`config.mk`:
```
export PLATFORM = ihp-sg13g2
export DESIGN_NAME = calc_sequencer
export DESIGN_NICKNAME = d
export VERILOG_FILES = /design/src/rtl/calc_pkg.sv /design/src/rtl/calc_divider.sv /design/src/rtl/calc_sequencer.sv
export SDC_FILE = /design/constraint.sdc
export NUM_CORES = 2
export LEC_CHECK = 0
export BUFFER_PORTS_ARGS = -buffer_cell sg13g2_buf_2
export CAP_MARGIN = 0
export CORE_ASPECT_RATIO = 0.7
export CORE_MARGIN = 25
export CORE_UTILIZATION = 40
export CTS_CLUSTER_DIAMETER = 60
export DETAILED_ROUTE_END_ITERATION = 8
export PLACE_DENSITY = 0.56
export SLEW_MARGIN = 20
export SYNTH_ARGS = -nofsm -noshare
export SYNTH_HDL_FRONTEND = slang
export SYNTH_SLANG_ARGS = --single-unit
```
`constraint.sdc`:
```
create_clock -name clk -period 7.61 [get_ports clk]
set_input_delay 1.1415 -clock clk [delete_from_list [all_inputs] [get_ports clk]]
set_output_delay 1.1415 -clock clk [all_outputs]
set_load 0.005 [all_outputs]
```
`src/rtl/calc_pkg.sv`:
```
// Shared token codes, error codes, FSM states and operator encoding for the stack calculator.
package calc_pkg;

    localparam logic [3:0] TOK_ADD   = 4'hA;
    localparam logic [3:0] TOK_SUB   = 4'hB;
    localparam logic [3:0] TOK_MUL   = 4'hC;
    localparam logic [3:0] TOK_DIV   = 4'hD;
    localparam logic [3:0] TOK_ENTER = 4'hE;
    localparam logic [3:0] TOK_CLR   = 4'hF;

    localparam logic [1:0] ERR_NONE      = 2'b00;
    localparam logic [1:0] ERR_OVERFLOW  = 2'b01;
    localparam logic [1:0] ERR_UNDERFLOW = 2'b10;
    localparam logic [1:0] ERR_DIV_ZERO  = 2'b11;

    typedef enum logic [2:0] {
        ST_IDLE,
        ST_PUSH,
        ST_EXEC,
        ST_DIV_WAIT,
        ST_WRITE,
        ST_ERROR
    } state_e;

    typedef enum logic [1:0] {
        OP_ADD,
        OP_SUB,
        OP_MUL,
        OP_DIV
    } op_e;

    function automatic op_e tok_to_op(input logic [3:0] tok);
        case (tok)
            TOK_SUB: return OP_SUB;
            TOK_MUL: return OP_MUL;
            TOK_DIV: return OP_DIV;
            default: return OP_ADD;
        endcase
    endfunction

endpackage

```
`src/rtl/calc_divider.sv`:
```
// Radix-2 restoring unsigned divider; done pulses exactly WIDTH cycles after start.
module calc_divider #(
    parameter int unsigned WIDTH = 32
) (
    input  logic             clk,
    input  logic             reset,
    input  logic             start,
    input  logic [WIDTH-1:0] dividend,
    input  logic [WIDTH-1:0] divisor,
    output logic [WIDTH-1:0] quotient,
    output logic             done
);
    localparam int unsigned CW = $clog2(WIDTH + 1);

    logic [WIDTH-1:0] rem_q, rem_d, quo_q, quo_d, dvs_q, dvs_d;
    logic [CW-1:0]    cnt_q, cnt_d;
    logic             busy_q, busy_d, done_q, done_d;
    logic [WIDTH:0]   rem_t, rem_sub;
    logic             ge;

    always_comb begin
        rem_d   = rem_q;
        quo_d   = quo_q;
        dvs_d   = dvs_q;
        cnt_d   = cnt_q;
        busy_d  = busy_q;
        done_d  = 1'b0;
        rem_t   = {rem_q, quo_q[WIDTH-1]};
        rem_sub = rem_t - {1'b0, dvs_q};
        ge      = (rem_t >= {1'b0, dvs_q});
        if (start) begin
            rem_d  = '0;
            quo_d  = dividend;
            dvs_d  = divisor;
            cnt_d  = CW'(WIDTH);
            busy_d = 1'b1;
        end else if (busy_q) begin
            rem_d = ge ? rem_sub[WIDTH-1:0] : rem_t[WIDTH-1:0];
            quo_d = {quo_q[WIDTH-2:0], ge};
            cnt_d = cnt_q - CW'(1);
            if (cnt_q == CW'(1)) begin
                busy_d = 1'b0;
                done_d = 1'b1;
            end
        end
    end

    always_ff @(posedge clk) begin
        if (!reset) begin
            rem_q  <= '0;
            quo_q  <= '0;
            dvs_q  <= '0;
            cnt_q  <= '0;
            busy_q <= 1'b0;
            done_q <= 1'b0;
        end else begin
            rem_q  <= rem_d;
            quo_q  <= quo_d;
            dvs_q  <= dvs_d;
            cnt_q  <= cnt_d;
            busy_q <= busy_d;
            done_q <= done_d;
        end
    end

    assign quotient = quo_q;
    assign done     = done_q;

endmodule

```
`src/rtl/calc_sequencer.sv`:
```
// RPN calculator controller: token intake, operand accumulation, operand stack and op sequencing.
module calc_sequencer
    import calc_pkg::*;
#(
    parameter int unsigned WIDTH = 32,
    parameter int unsigned DEPTH = 8
) (
    input  logic                       clk,
    input  logic                       reset,
    input  logic                       tok_valid,
    input  logic [3:0]                 tok_data,
    output logic                       tok_ready,
    output logic [WIDTH-1:0]           result,
    output logic                       result_valid,
    output logic                       err,
    output logic [1:0]                 err_code,
    output logic [$clog2(DEPTH+1)-1:0] depth
);
    localparam int unsigned SPW = $clog2(DEPTH + 1);
    localparam int unsigned IW  = $clog2(DEPTH);

    state_e           state_q, state_d;
    op_e              op_q, op_d;
    logic [SPW-1:0]   sp_q, sp_d;
    logic [WIDTH-1:0] acc_q, acc_d, res_q, res_d, result_q, result_d;
    logic [WIDTH-1:0] stack_q [DEPTH];
    logic [WIDTH-1:0] stack_d [DEPTH];
    logic             pending_q, pending_d, result_valid_q, result_valid_d;
    logic             err_q, err_d, tok_ready_q, tok_ready_d;
    logic [1:0]       err_code_q, err_code_d;
    logic             accept, div_start, div_done;
    logic [WIDTH-1:0] a_val, b_val, div_quo;

    assign accept = tok_valid & tok_ready_q;
    assign a_val  = stack_q[IW'(sp_q - SPW'(2))];
    assign b_val  = stack_q[IW'(sp_q - SPW'(1))];

    calc_divider #(.WIDTH(WIDTH)) u_div (
        .clk      (clk),
        .reset    (reset),
        .start    (div_start),
        .dividend (a_val),
        .divisor  (b_val),
        .quotient (div_quo),
        .done     (div_done)
    );

    always_comb begin
        state_d        = state_q;
        op_d           = op_q;
        sp_d           = sp_q;
        acc_d          = acc_q;
        pending_d      = pending_q;
        res_d          = res_q;
        result_d       = result_q;
        result_valid_d = 1'b0;
        err_d          = err_q;
        err_code_d     = err_code_q;
        stack_d        = stack_q;
        div_start      = 1'b0;
        case (state_q)
            ST_IDLE: if (accept) begin
                if (tok_data <= 4'd9) begin
                    acc_d     = acc_q * WIDTH'(10) + WIDTH'(tok_data);
                    pending_d = 1'b1;
                    result_d  = acc_d;
                end else if (tok_data == TOK_CLR) begin
                    sp_d      = '0;
                    acc_d     = '0;
                    pending_d = 1'b0;
                    result_d  = '0;
                    err_d     = 1'b0;
                    err_code_d = ERR_NONE;
                end else if (tok_data == TOK_ENTER) begin
                    if (sp_q == SPW'(DEPTH)) begin
                        err_d      = 1'b1;
                        err_code_d = ERR_OVERFLOW;
                        state_d    = ST_ERROR;
                    end else begin
                        stack_d[IW'(sp_q)] = acc_q;
                        sp_d      = sp_q + SPW'(1);
                        result_d  = acc_q;
                        acc_d     = '0;
                        pending_d = 1'b0;
                    end
                end else begin
                    op_d    = tok_to_op(tok_data);
                    state_d = pending_q ? ST_PUSH : ST_EXEC;
                end
            end
            // Implicit enter of the operand typed before the operator
            ST_PUSH: begin
                if (sp_q == SPW'(DEPTH)) begin
                    err_d      = 1'b1;
                    err_code_d = ERR_OVERFLOW;
                    state_d    = ST_ERROR;
                end else begin
                    stack_d[IW'(sp_q)] = acc_q;
                    sp_d      = sp_q + SPW'(1);
                    result_d  = acc_q;
                    acc_d     = '0;
                    pending_d = 1'b0;
                    state_d   = ST_EXEC;
                end
            end
            ST_EXEC: begin
                if (sp_q < SPW'(2)) begin
                    err_d      = 1'b1;
                    err_code_d = ERR_UNDERFLOW;
                    state_d    = ST_ERROR;
                end else begin
                    case (op_q)
                        OP_ADD: begin res_d = a_val + b_val; state_d = ST_WRITE; end
                        OP_SUB: begin res_d = a_val - b_val; state_d = ST_WRITE; end
                        OP_MUL: begin res_d = WIDTH'(a_val * b_val); state_d = ST_WRITE; end
                        default: begin
                            if (b_val == '0) begin
                                err_d      = 1'b1;
                                err_code_d = ERR_DIV_ZERO;
                                state_d    = ST_ERROR;
                            end else begin
                                div_start = 1'b1;
                                state_d   = ST_DIV_WAIT;
                            end
                        end
                    endcase
                end
            end
            ST_DIV_WAIT: if (div_done) begin
                res_d   = div_quo;
                state_d = ST_WRITE;
            end
            ST_WRITE: begin
                stack_d[IW'(sp_q - SPW'(2))] = res_q;
                sp_d           = sp_q - SPW'(1);
                result_d       = res_q;
                result_valid_d = 1'b1;
                state_d        = ST_IDLE;
            end
            ST_ERROR: if (accept && tok_data == TOK_CLR) begin
                sp_d       = '0;
                acc_d      = '0;
                pending_d  = 1'b0;
                result_d   = '0;
                err_d      = 1'b0;
                err_code_d = ERR_NONE;
                state_d    = ST_IDLE;
            end
            default: state_d = ST_IDLE;
        endcase
        tok_ready_d = (state_d == ST_IDLE) || (state_d == ST_ERROR);
    end

    always_ff @(posedge clk) begin
        if (!reset) begin
            state_q        <= ST_IDLE;
            op_q           <= OP_ADD;
            sp_q           <= '0;
            acc_q          <= '0;
            pending_q      <= 1'b0;
            res_q          <= '0;
            result_q       <= '0;
            result_valid_q <= 1'b0;
            err_q          <= 1'b0;
            err_code_q     <= ERR_NONE;
            tok_ready_q    <= 1'b1;
        end else begin
            state_q        <= state_d;
            op_q           <= op_d;
            sp_q           <= sp_d;
            acc_q          <= acc_d;
            pending_q      <= pending_d;
            res_q          <= res_d;
            result_q       <= result_d;
            result_valid_q <= result_valid_d;
            err_q          <= err_d;
            err_code_q     <= err_code_d;
            tok_ready_q    <= tok_ready_d;
        end
    end

    // Stack contents need no reset; sp bounds every read that matters
    always_ff @(posedge clk) begin
        stack_q <= stack_d;
    end

    assign tok_ready    = tok_ready_q;
    assign result       = result_q;
    assign result_valid = result_valid_q;
    assign err          = err_q;
    assign err_code     = err_code_q;
    assign depth        = sp_q;

endmodule

```
`ihp-sg13g2_excerpts/config.mk`:
```
# Some lines of ihp-sg13g2/config.mk
# A value set with ?= is a default, which the design's own settings replace.
export DONT_USE_CELLS += \
sg13g2_lgcp_1 \
sg13g2_sighold \
sg13g2_slgcp_1 \
sg13g2_dfrbp_2
export CORE_MARGIN ?= 17.5
export PLACE_DENSITY ?= 0.65
export MIN_ROUTING_LAYER    ?= Metal2
export MAX_ROUTING_LAYER    ?= Metal5
```
`ihp-sg13g2_excerpts/tech.lef`:
```
# Some lines of ihp-sg13g2/lef/sg13g2_tech.lef
LAYER Metal1
  TYPE ROUTING ;
  DIRECTION HORIZONTAL ;
  PITCH 0.42 ;
  WIDTH 0.16 ;
END Metal1
LAYER Metal2
  TYPE ROUTING ;
  DIRECTION VERTICAL ;
  PITCH 0.48 ;
  WIDTH 0.20 ;
END Metal2
LAYER Metal3
  TYPE ROUTING ;
  DIRECTION HORIZONTAL ;
  PITCH 0.42 ;
  WIDTH 0.20 ;
END Metal3
LAYER Metal4
  TYPE ROUTING ;
  DIRECTION VERTICAL ;
  PITCH 0.48 ;
  WIDTH 0.20 ;
END Metal4
LAYER Metal5
  TYPE ROUTING ;
  DIRECTION HORIZONTAL ;
  PITCH 0.42 ;
  WIDTH 0.20 ;
END Metal5
# Some lines of ihp-sg13g2/lef/sg13g2_stdcell.lef
SITE CoreSite
  CLASS CORE ;
  SIZE 0.48 BY 3.78 ;
END CoreSite
```
`ihp-sg13g2_excerpts/setRC.tcl`:
```
# Some lines of ihp-sg13g2/setRC.tcl
# kohm/um and pF/um, for estimates until the routed wires are extracted.
set_layer_rc -layer Metal2 -resistance 2.53519E-03 -capacitance 1.69121E-04
set_layer_rc -layer Metal3 -resistance 1.54329E-03 -capacitance 1.82832E-04
set_layer_rc -layer Metal4 -resistance 6.31424E-04 -capacitance 1.66454E-04
set_layer_rc -layer Metal5 -resistance 6.84051E-04 -capacitance 8.57431E-05
set_wire_rc -signal -resistance 2.07259E-03 -capacitance 1.73072E-04
set_wire_rc -clock -resistance 2.48603E-03 -capacitance 1.44812E-04
```
`ihp-sg13g2_excerpts/cells.lib`:
```
/* An excerpt, not the whole library; the values are those that the flow read. It holds, for a
   selection of cell families, the type with the most total area after synthesis. It also covers
   part of the worst setup path after synthesis. Some of that path's arcs have their delay table, in
   full. Where several tables fit an arc's edges, the slowest sets its delay; tables that set no
   delay on this path are left out. Other cells, attributes and tables are omitted. */
/* ihp-sg13g2/lib/sg13g2_stdcell_typ_1p20V_25C.lib */
library (sg13g2_stdcell_typ_1p20V_25C) {
  delay_model : table_lookup;
  capacitive_load_unit (1,pf);
  leakage_power_unit : "1pW";
  time_unit : "1ns";
  voltage_unit : "1V";
  nom_temperature : 25;
  nom_voltage : 1.2;
  operating_conditions (sg13g2_stdcell_typ_1p20V_25C) {
    process : 1;
    temperature : 25;
    voltage : 1.2;
  }
  lu_table_template (TIMING_DELAY_7x7ds1) {
    variable_1 : input_net_transition;
    variable_2 : total_output_net_capacitance;
  }
  cell (sg13g2_a21o_1) {
    area : 12.7008;
    pin (X) {
      direction : "output";
      function : "((A1*A2)+B1)";
      timing () {
        related_pin : "A1";
        timing_sense : positive_unate;
        timing_type : combinational;
        when : "!B1";
        cell_fall (TIMING_DELAY_7x7ds1) {
          index_1 ("0.0186, 0.0966, 0.174, 0.3294, 0.6408, 1.263, 2.5074");
          index_2 ("0.001, 0.0234, 0.039, 0.0648, 0.108, 0.18, 0.3");
          values ( \
            "0.0920313, 0.15567, 0.191379, 0.249237, 0.345431, 0.50541, 0.771917", \
            "0.121914, 0.18623, 0.222115, 0.27992, 0.376049, 0.536137, 0.802504", \
            "0.142003, 0.208081, 0.244239, 0.302252, 0.39852, 0.558587, 0.824769", \
            "0.171254, 0.24099, 0.277612, 0.336056, 0.432499, 0.592608, 0.85904", \
            "0.209216, 0.28636, 0.324124, 0.382978, 0.479533, 0.63979, 0.906487", \
            "0.254496, 0.345753, 0.386177, 0.447115, 0.543385, 0.703412, 0.970003", \
            "0.310362, 0.422948, 0.468375, 0.53322, 0.633791, 0.795325, 1.06228" \
          );
        }
      }
    }
    pin (A1) {
      direction : "input";
      capacitance : 0.00271758;
    }
    pin (A2) {
      direction : "input";
      capacitance : 0.00280734;
    }
    pin (B1) {
      direction : "input";
      capacitance : 0.00263163;
    }
  }
  cell (sg13g2_buf_4) {
    area : 14.5152;
    pin (X) {
      direction : "output";
      function : "A";
      timing () {
        related_pin : "A";
        timing_sense : positive_unate;
        timing_type : combinational;
        cell_fall (TIMING_DELAY_7x7ds1) {
          index_1 ("0.0186, 0.0966, 0.174, 0.3294, 0.6408, 1.263, 2.5074");
          index_2 ("0.001, 0.0936, 0.156, 0.2592, 0.432, 0.72, 1.2");
          values ( \
            "0.0624446, 0.126646, 0.162059, 0.219971, 0.3164, 0.47678, 0.744084", \
            "0.0998451, 0.165055, 0.200625, 0.258456, 0.354944, 0.515315, 0.782426", \
            "0.124525, 0.191821, 0.227359, 0.285247, 0.381483, 0.541902, 0.809068", \
            "0.159644, 0.231784, 0.267445, 0.325087, 0.421314, 0.581694, 0.848629", \
            "0.206049, 0.287523, 0.324136, 0.381138, 0.476863, 0.636349, 0.903047", \
            "0.260422, 0.356317, 0.393672, 0.451581, 0.546171, 0.704788, 0.970741", \
            "0.316414, 0.433542, 0.476436, 0.536923, 0.632485, 0.792146, 1.05667" \
          );
        }
      }
    }
    pin (A) {
      direction : "input";
      capacitance : 0.00370215;
    }
  }
  cell (sg13g2_dfrbpq_1) {
    area : 48.9888;
    cell_leakage_power : 510.516;
    pin (Q) {
      direction : "output";
      function : "IQ";
    }
    pin (CLK) {
      direction : "input";
      capacitance : 0.00276968;
    }
    pin (D) {
      direction : "input";
      capacitance : 0.00141962;
    }
    pin (RESET_B) {
      direction : "input";
      capacitance : 0.00508666;
    }
    ff (IQ,IQN) {
      clear : "RESET_B'";
      clocked_on : "CLK";
      next_state : "D";
    }
  }
  cell (sg13g2_nand2_1) {
    area : 7.2576;
    cell_leakage_power : 81.2456;
    pin (Y) {
      direction : "output";
      function : "!(A*B)";
    }
    pin (A) {
      direction : "input";
      capacitance : 0.00288593;
    }
    pin (B) {
      direction : "input";
      capacitance : 0.00297812;
    }
  }
  cell (sg13g2_nor2_1) {
    area : 7.2576;
    cell_leakage_power : 82.9235;
    pin (Y) {
      direction : "output";
      function : "!(A+B)";
    }
    pin (A) {
      direction : "input";
      capacitance : 0.00304068;
    }
    pin (B) {
      direction : "input";
      capacitance : 0.00291906;
    }
  }
  cell (sg13g2_xnor2_1) {
    area : 14.5152;
    cell_leakage_power : 194.767;
    pin (Y) {
      direction : "output";
      function : "!(A^B)";
    }
    pin (A) {
      direction : "input";
      capacitance : 0.00562179;
    }
    pin (B) {
      direction : "input";
      capacitance : 0.00508831;
    }
  }
}
```
# --- The excerpt's cells in the synthesized netlist ---
synth_cell_usage:
  columns: ["cell_type", "count", "area_um2"]
  rows:
  - ["dfrbpq_1", 471, 23073.7]
  - ["xnor2_1", 867, 12584.7]
  - ["nor2_1", 1072, 7780.1]
  - ["nand2_1", 924, 6706.0]
  - ["a21o_1", 132, 1676.5]
  - ["buf_4", 80, 1161.2]
  - ["types not in the excerpt (35)", 4737, 48387.7]
  - ["all cells", 8283, 101370.0]

# --- Cell delays on the worst setup path before layout ---
# Ideal clock, no wire load.
synth_path_start:
  kind: "register to register"
  launch_clk_at_ns: 0.0000
synth_path_arcs:
  columns: ["cell_type", "pins", "edge_in_out", "input_slew_ns", "output_load_pF", "cell_delay_ns"]
  rows:
  - ["dfrbpq_1", "CLK -> Q", "rise -> fall", 0.0000, 0.0218, 0.1961]
  - ["buf_16", "A -> X", "fall -> fall", 0.0740, 0.0418, 0.0968]
  - ["or3_1", "B -> X", "fall -> fall", 0.0256, 0.0036, 0.1392]
  - ["buf_4", "A -> X", "fall -> fall", 0.0359, 0.0249, 0.0874]
  - ["and2_1", "A -> X", "fall -> fall", 0.0343, 0.0036, 0.0695]
  - ["buf_4", "A -> X", "fall -> fall", 0.0231, 0.0217, 0.0790]
  - ["a21o_1", "A1 -> X", "fall -> fall", 0.0316, 0.0026, 0.1015]
  - ["buf_2", "A -> X", "fall -> fall", 0.0274, 0.0113, 0.0790]
  - ["buf_8", "A -> X", "fall -> fall", 0.0309, 0.0302, 0.0792]
  - ["a21oi_1", "A2 -> Y", "fall -> rise", 0.0272, 0.0103, 0.1129]
  - ["a21o_1", "A2 -> X", "rise -> rise", 0.1128, 0.0027, 0.1283]
  - ["buf_2", "A -> X", "rise -> rise", 0.0294, 0.0118, 0.0779]
  - ["[25 not listed]", null, null, null, null, null]
  - ["buf_4", "A -> X", "fall -> fall", 0.0294, 0.0089, 0.0731]
  - ["a221oi_1", "A1 -> Y", "fall -> rise", 0.0225, 0.0027, 0.1231]
  - ["buf_2", "A -> X", "rise -> rise", 0.1058, 0.0083, 0.1078]
  - ["or3_2", "A -> X", "rise -> rise", 0.0328, 0.0054, 0.0896]
  - ["nand3_1", "A -> Y", "rise -> fall", 0.0306, 0.0086, 0.0944]
  - ["o21ai_1", "A2 -> Y", "fall -> rise", 0.0954, 0.0027, 0.0996]
  - ["buf_2", "A -> X", "rise -> rise", 0.0742, 0.0117, 0.0994]
  - ["o21ai_1", "B1 -> Y", "rise -> fall", 0.0379, 0.0036, 0.0470]
  - ["buf_4", "A -> X", "fall -> fall", 0.0455, 0.0117, 0.0828]
  - ["o21ai_1", "A1 -> Y", "fall -> rise", 0.0251, 0.0031, 0.0839]
  - ["a21oi_1", "A2 -> Y", "rise -> fall", 0.0725, 0.0030, 0.0724]
  - ["a221oi_1", "B2 -> Y", "fall -> rise", 0.0438, 0.0014, 0.1204]
synth_capture:
  t_arrival_ns: 5.1017
  t_required_ns: 7.4719
  slack_ns: 2.3702

==> results.ini <==
[status]
outcome=finished with violations
violations=max-fanout violations

[hold_path]
hp-class=flop to flop
min_to=err$_SDFFE_PN0P_
min_path_cells=2
min_from=err$_SDFFE_PN0P_

[clocking]
path_clk_slew_ns=0.02
clock-sinks=471
cts_buffer_depth=3
cts_max_level=4
clk_latency_ns=0.37
root_buffer=buf_16
numCtsBuffers=86
cts_tree=done

[die]
die_x_um=652
io_pins=48
die_area_mm2=0.307
core_region_area_mm2=0.252
tap-cell-count=0
start_util_pct=40.2
die_height_um=471
rows=111

[synthesis]
seq_area_frac_synth_pct=22.8
netlist_instances=8283
synth_area_leaders=dfrbpq_1, xnor2_1, nor2_1
ys_warn_count=1
yosys.area.top_type=dfrbpq_1
synth_top_area_share_pct=22.8
synth.distinct_cells=41
synth_area_mm2=0.101
ys_ff_latch=471
ys.flop_type=dfrbpq_1
syn_area_per_cell_um2=12.2

[placed_design]
io_buffers=47
gp_congestion=0.567
dp_hpwl_um=250000
dp_cells=8470
place_area_mm2=0.101

[final_layout]
drive_above_1_share_pct=2.44
fillCellCount=16200
final_cell_mix=nor2_1, nand2_1, xnor2_1
syn2layout_area_growth_pct=4.31
layoutNonFillerInstCount=8596
regArea_mm2=0.0231
final_area_mm2=0.106
antenna_cells=0
final_common_cell=nor2_1
multi_input_area_mm2=0.0678
final_nets=8569

[power_and_ir_drop]
peakVddDrop_uv=3100
power_density_mw_per_mm2=93.9
power.leakage_nw=9510

[setup_path]
cp.arrival_ns=7.41
crit_slowest_cell=a22oi_1
critPathRequiredTime_ns=7.83
timing.critical_path.from_type=flop
r2r_setup_slack_ns=0.42
timing.rr.start=depth[0]$_SDFFE_PN0P_
reg2reg_depth=37
reg2reg_to=res_q[30]$_SDFFE_PN0P_
path_class=flop to flop
slowest_delay_ns=0.42
crit_top_cell=xnor2_1
critPathMaxFanout=8
cp-end-kind=flop

[detailed_routing]
metal2_length_um=124000
wl_per_cell_um=35.1
dr.max_layer_used=Metal5
dr.pass1.iters=5
wl_metal3_um=159000
dr_wl_metal4_um=14000
drtIter0Drc=3938
drc_errors=0
vias=57600
final_antenna_net_count=0
wirelength_um=301000
vias_per_cell=6.70

[sta]
final_hold_viol_count=0
worst_pin_slew_ns=0.976
slew-limit-headroom_pct=61.1
setup_viol=0
rsz0062_at_grt=no
drv_fanout=1
finClkSkew_ns=0.0307
fin_crit_sh_pct=94.5
period_needed_ns=7.19
drv_slew=0
setup_tns_ns=0
fmax_ghz=0.139

[global_routing]
track_usage_pct=12.2
grt_first_pass_wirelength_um=433000
grt_max_degree=17
grt_overflow=0
grt_pass1_vias=56400
antenna_found_initial=0

[job]
max_cap_viol_count=0

[critical path, delay by kind of cell, from the launching register on]
kind | cells | cell delay [ns]
compound gates | 18 | 3.19
xor+xnor | 7 | 1.50
buf+inv | 7 | 1.28
simple gates | 3 | 0.36
mux | 2 | 0.40
flops | 1 | 0.28
[power by group]
| part | switching, W | internal, W | total, W |
|---|---|---|---|
| clock | 0.000934 | 0.00196 | 0.00291 |
| sequential | 0.000216 | 0.00376 | 0.00398 |
| combinational | 0.00197 | 0.00107 | 0.00305 |
[metal layers]
layer / global-route usage (%) / vias to the layer above
Metal1: - / 28200
Metal2: 23.8 / 27200
Metal3: 23.9 / 2083
Metal4: 0.459 / 182
Metal5: 0.588 / -
[sequential cells by signal, indices dropped and copies added (netlist names), 2 cells and up]
signal	flops
u_div.dvs_q	32
res_q	32
err_code	2
result	32
stack_q	256
u_div.quotient	32
state_q	3
u_div.cnt_q	6
op_q	2
depth	4
u_div.rem_q	32
acc_q	32
[repair_timing]
action | 4_1_cts | 5_1_grt
hold buffers | 0 | 0
setup buffers | 0 | 4
resized for setup | 0 | 3
hold endpoints to repair | 0 | 0
setup endpoints to repair | 0 | 10
[Yosys cell counts, types with 130 or more instances]
master / count
buf_2: 130
xnor2_1: 867
xor2_1: 281
o21ai_1: 707
nand2_1: 924
nand3_1: 154
inv_1: 179
nand2b_1: 162
a21o_1: 132
mux2_1: 165
a21oi_1: 719
dfrbpq_1: 471
buf_1: 772
nor2_1: 1072
nor3_1: 145
a22oi_1: 495
and2_1: 163
[logic make-up (layout without fill, tap and decap cells)]
family          Yosys count  count (layout)  synth area share (%)
simple gates           3050            3050                  24.4
compound gates         2183            2183                  21.6
buf+inv                1224            1067                  10.3
xor+xnor               1148            1148                  16.4
flops                   471             471                  22.8
mux                     206             206                  4.49
other cells               1             471               0.00716
[through the flow]
stage	utilization (%)	hold slack [ns]	power (W)	worst slack (ns)
6_report	41.9	0.291	0.00994	0.421
5_1_grt	41.9	0.303	0.0103	0.00654
4_1_cts	41.9	0.291	0.00985	0.115
3_5_place_dp	40.0	0.283	0.00695	0.0840
3_3_place_gp	40.0	0.280	0.00691	0.234
2_1_floorplan	-	0.263	0.00616	2.37
[final cells by class]
cell class              count  area share [%]
multi-input cells        6587            64.1
flip-flops and latches    471            21.8
repair buffers            762            5.35
clock buffers             103            4.40
tie cells                 471            3.23
inverters                 183           0.949
clock inverters            19           0.118
[how the worst max path moves through the flow]
stage / from / endpoint / depth (start not counted)
3_3_place_gp: depth[0]$_SDFFE_PN0P_ / res_q[30]$_SDFFE_PN0P_ / 36
2_1_floorplan: depth[1]$_SDFFE_PN0P_ / res_q[30]$_SDFFE_PN0P_ / 48
5_1_grt: depth[0]$_SDFFE_PN0P_ / res_q[30]$_SDFFE_PN0P_ / 37
3_5_place_dp: depth[0]$_SDFFE_PN0P_ / res_q[30]$_SDFFE_PN0P_ / 36
4_1_cts: depth[0]$_SDFFE_PN0P_ / res_q[30]$_SDFFE_PN0P_ / 36
6_report: depth[0]$_SDFFE_PN0P_ / res_q[30]$_SDFFE_PN0P_ / 37
No activity file was read; power rests on OpenSTA's default activity.
